### src/rtl/uart_rx.sv
// 8N1 UART receiver: two-flop RX synchronizer, mid-bit sampling FSM,
// sticky rdy/frm_err flags and a registered received byte.
`timescale 1ns/1ps
module uart_rx #(
  parameter int BAUD_DIV = 2604
) (
  input  logic       clk,
  input  logic       rst_n,
  input  logic       RX,
  input  logic       clr_rdy,
  output logic [7:0] rx_data,
  output logic       rdy,
  output logic       frm_err
);

  localparam int CW   = $clog2(BAUD_DIV);
  localparam int HALF = BAUD_DIV >> 1;
  localparam logic [CW-1:0] HALF_M1 = CW'(HALF - 1);
  localparam logic [CW-1:0] FULL_M1 = CW'(BAUD_DIV - 1);
  localparam logic [CW-1:0] CNT_ONE = CW'(1);

  typedef enum logic {
    IDLE = 1'b0,
    RCV  = 1'b1
  } state_e;

  state_e        state_q, state_d;
  logic          rx_meta_q, rx_s_q;
  logic [CW-1:0] baud_cnt_q, baud_cnt_d;
  logic [3:0]    bit_cnt_q, bit_cnt_d;
  logic [7:0]    shift_q, shift_d;
  logic [7:0]    rx_data_q, rx_data_d;
  logic          rdy_q, rdy_d;
  logic          frm_err_q, frm_err_d;
  logic          sample_s;

  // RX synchronizer, preset to the idle level
  always_ff @(posedge clk or negedge rst_n) begin
    if (!rst_n) begin
      rx_meta_q <= 1'b1;
      rx_s_q    <= 1'b1;
    end else begin
      rx_meta_q <= RX;
      rx_s_q    <= rx_meta_q;
    end
  end

  // State and datapath registers
  always_ff @(posedge clk or negedge rst_n) begin
    if (!rst_n) begin
      state_q    <= IDLE;
      baud_cnt_q <= '0;
      bit_cnt_q  <= 4'd0;
      shift_q    <= 8'h00;
      rx_data_q  <= 8'h00;
      rdy_q      <= 1'b0;
      frm_err_q  <= 1'b0;
    end else begin
      state_q    <= state_d;
      baud_cnt_q <= baud_cnt_d;
      bit_cnt_q  <= bit_cnt_d;
      shift_q    <= shift_d;
      rx_data_q  <= rx_data_d;
      rdy_q      <= rdy_d;
      frm_err_q  <= frm_err_d;
    end
  end

  // Next-state logic; flag sets are written after clr_rdy so a set wins
  always_comb begin
    state_d    = state_q;
    baud_cnt_d = baud_cnt_q;
    bit_cnt_d  = bit_cnt_q;
    shift_d    = shift_q;
    rx_data_d  = rx_data_q;
    rdy_d      = rdy_q;
    frm_err_d  = frm_err_q;
    sample_s   = 1'b0;

    if (clr_rdy) begin
      rdy_d     = 1'b0;
      frm_err_d = 1'b0;
    end else begin
      rdy_d     = rdy_q;
      frm_err_d = frm_err_q;
    end

    case (state_q)
      IDLE: begin
        if (!rx_s_q) begin
          state_d    = RCV;
          baud_cnt_d = '0;
          bit_cnt_d  = 4'd0;
          rdy_d      = 1'b0;
          frm_err_d  = 1'b0;
        end else begin
          state_d = IDLE;
        end
      end
      RCV: begin
        // start bit is sampled half a bit in, the rest one full bit apart
        if (bit_cnt_q == 4'd0) begin
          sample_s = (baud_cnt_q == HALF_M1);
        end else begin
          sample_s = (baud_cnt_q == FULL_M1);
        end
        if (sample_s) begin
          baud_cnt_d = '0;
          if (bit_cnt_q == 4'd0) begin
            if (rx_s_q) begin
              state_d = IDLE;
            end else begin
              bit_cnt_d = 4'd1;
            end
          end else if (bit_cnt_q == 4'd9) begin
            state_d = IDLE;
            if (rx_s_q) begin
              rx_data_d = shift_q;
              rdy_d     = 1'b1;
            end else begin
              frm_err_d = 1'b1;
            end
          end else begin
            shift_d   = {rx_s_q, shift_q[7:1]};
            bit_cnt_d = bit_cnt_q + 4'd1;
          end
        end else begin
          baud_cnt_d = baud_cnt_q + CNT_ONE;
        end
      end
      default: begin
        state_d = IDLE;
      end
    endcase
  end

  assign rx_data = rx_data_q;
  assign rdy     = rdy_q;
  assign frm_err = frm_err_q;

endmodule

### config.mk
export PLATFORM = asap7
export DESIGN_NAME = uart_rx
export DESIGN_NICKNAME = d
export VERILOG_FILES = /design/src/rtl/uart_rx.sv
export SDC_FILE = /design/constraint.sdc
export NUM_CORES = 1
export LEC_CHECK = 0
export ABC_CLOCK_PERIOD_IN_PS = 240
export BUFFER_PORTS_ARGS = -buffer_cell BUFx2_ASAP7_75t_R
export CAP_MARGIN = 5
export CELL_PAD_IN_SITES_DETAIL_PLACEMENT = 1
export CELL_PAD_IN_SITES_GLOBAL_PLACEMENT = 2
export CORE_MARGIN = 1
export CORE_UTILIZATION = 42
export CORNER = BC
export DETAILED_ROUTE_END_ITERATION = 8
export PLACE_DENSITY = 0.81
export SLEW_MARGIN = 20
export SYNTH_ARGS = -nofsm -noshare
export SYNTH_HDL_FRONTEND = slang
export SYNTH_SLANG_ARGS = --single-unit
export TNS_END_PERCENT = 20
### constraint.sdc
# times in ps, capacitances in fF
create_clock -name clk -period 240 [get_ports clk]
set_input_delay 0 -clock clk [delete_from_list [all_inputs] [get_ports clk]]
set_output_delay 0 -clock clk [all_outputs]
set_load 1 [all_outputs]
==> results.toml <==
[floorplanning]
boundaryPins = 14
die-area_um2 = 108
rows = 30
start_util = 0.439
die_w_um = 10.4
die_y_um = 10.4
core_area_um2 = 67.8

[finish]
mostFrequentLayoutCells = "DFFASRHQNx1, TIEHIx1, BUFx2"
post-route-util = 0.525
area_growth_pct = 19.7
final_nets = 275
final_cells = 332
antenna_cells = 0
drive_above_1_share = 0.290
final_area_um2 = 35.6
fillers = 485

[routing]
drcViolationCount = 0
detail_route.first_pass.iterations = 3
ant_nets = 0
dr.first_iter.drc_count = 40
wl_um = 558
wire_per_inst_um = 1.68
post_drt_via_cell_ratio = 6.28
vias = 2085

[yosys]
syn_area_um2 = 29.7
ys.warnings.count = 1
synth_async_sr_flop_share = 1.00
synth_seq_cells = 37
synth_top_area_frac = 0.472
syn_area_per_cell_um2 = 0.147
seq_area_frac_synth = 0.472
ys_types = 29
yosys.area.top_type = "DFFASRHQNx1"
synthTopCellsByArea = "DFFASRHQNx1, AOI21x1, OA21x2, INVx1, OAI21x1"
ys.flop_type = "DFFASRHQNx1"
syn_inst = 203

[worst_setup_path]
setup.worst_path.end_class = "register"
worstPathArrival_ps = 253
cp.required_ps = 266
worstPathMaxFanout = 22
r2r-start = "bit_cnt_q[1]"
criticalPathCategory = "register to register"
crit_start = "bit_cnt_q[1]"
worstSetupStartpointType = "register"

[timing]
setup_violations = 0
setup_ws_ps = 12.8
fin_crit_sh = 0.947
finalHoldViolations = 0
maxSlewViolCount = 0
tightest_slew_ps = 125
relSlewSlack = 0.610
finClkSkew_ps = 4.30
period_needed_ps = 227
max_freq_ghz = 4.40
tns_ps = 0
fin_hold_ws_ps = 5.79
rsz0062_at_grt = "false"

[cts]
clock_sinks = 37
cts_setup_buffers = 0
cts_resized = 0
root_buffer = "BUFx2"
hold_buffers = 13
cts_made_buffers = 5
clk_pin_slew_ps = 25
clkLatencyLatePin_ps = 39
cts_buffer_depth = 2
cts_tree = "done"
htree_levels = 2

[pwr]
peakVddDrop_uv = 2610
p_leak_nw = 17.4
p_per_area_nw_per_um2 = 8340
power_mw = 0.297

[grt]
grt_pass1_vias = 1992
grt_pass1_wl_um = 945
grt_overflow_total = 0
track_usage = 0.0667
grt_max_degree = 36

[placed_design]
gp_congestion = 0.509
pre_cts_ws_ps = 16.2
dp.cells = 311
dp_hpwl_um = 404
placed_area_um2 = 33.9
port_buffers = 13

[hold_path]
holdCritStartpoint = "RX"
hold_path_class = "input pin to register"

[outcome]
status = "complete, no violations"

[flow_run]
drv_cap = 0
## path summary, 6_finish.rpt
path / slack, ps / cells after the start / end
max: 13 / 6 / shift_q[4]
min reg2reg: 32 / 1 / rx_s_q
min in group asynchronous: 9 / 6 / rx_meta_q
min: 6 / 5 / rx_meta_q
max in group asynchronous: 173 / 6 / bit_cnt_q[1]
max reg2reg: 13 / 6 / shift_q[4]
## worst max-delay path: stages (launching register included)
cell and delay (ps):
DFFASRHQNx1 55, AND4x2 35, OR5x1 23, AO221x1 28
BUFx6f 21, NOR2x1 34, AOI21x1 16
## layout make-up
type                    instances  area (µm²)  share of cell area
clock inverters                 2       0.146             0.00409
repair buffers                 35        2.74              0.0770
clock buffers                   6       0.598              0.0168
multi-input cells             125        13.4               0.377
inverters                      30        1.31              0.0369
tie cells                      37        1.62              0.0455
flip-flops and latches         37        14.0               0.394
well taps                      60        1.75              0.0491
## sequential cells by signal, summed over array words and instances (netlist names)
name / cells
baud_cnt_q: 12
bit_cnt_q: 4
rx_s_q: 1
shift_q: 8
state_q: 1
rx_meta_q: 1
rx_data: 8
frm_err: 1
rdy: 1
## logic make-up (layout without fill, tap and decap cells)
| logic type | count (synthesis) | in the layout | share of synthesized area |
|---|---|---|---|
| and+or+nand+nor | 47 | 47 | 0.152 |
| xor gates and xnor gates | 3 | 3 | 0.0162 |
| DFF | 37 | 37 | 0.472 |
| other | 1 | 37 | 0.00147 |
| AOI/OAI and AO/OA | 75 | 75 | 0.282 |
| buffers and inverters | 40 | 73 | 0.0760 |
## layer usage
layer | global-route usage | vias up | wire [µm]
M7 | 0 | - | 0
M1 | - | 799 | -
M5 | 0.0119 | 0 | 8
M3 | 0.136 | 77 | 285
M2 | 0.160 | 1196 | 231
M4 | 0.0166 | 13 | 32
M6 | 0 | 0 | 0
## report_power, final
group	total (mW)	internal [mW]	switching (mW)	leakage, nW
clock	0.143	0.0611	0.0817	0.544
sequential	0.135	0.134	0.000809	3.81
combinational	0.0193	0.00579	0.0135	13.0
## cell usage after synthesis (3+ instances only)
library cell / instances
AND3x1: 4
AO21x1: 11
AO32x1: 5
AOI21x1: 20
BUFx2: 7
BUFx6f: 3
DFFASRHQNx1: 37
INVx1: 30
NAND2x1: 9
NOR2x1: 6
OA21x2: 21
OAI21x1: 9
OAI22x1: 3
OR2x2: 5
OR3x1: 7
OR4x1: 7
OR5x1: 3
Power figures use the tool's default switching activity.
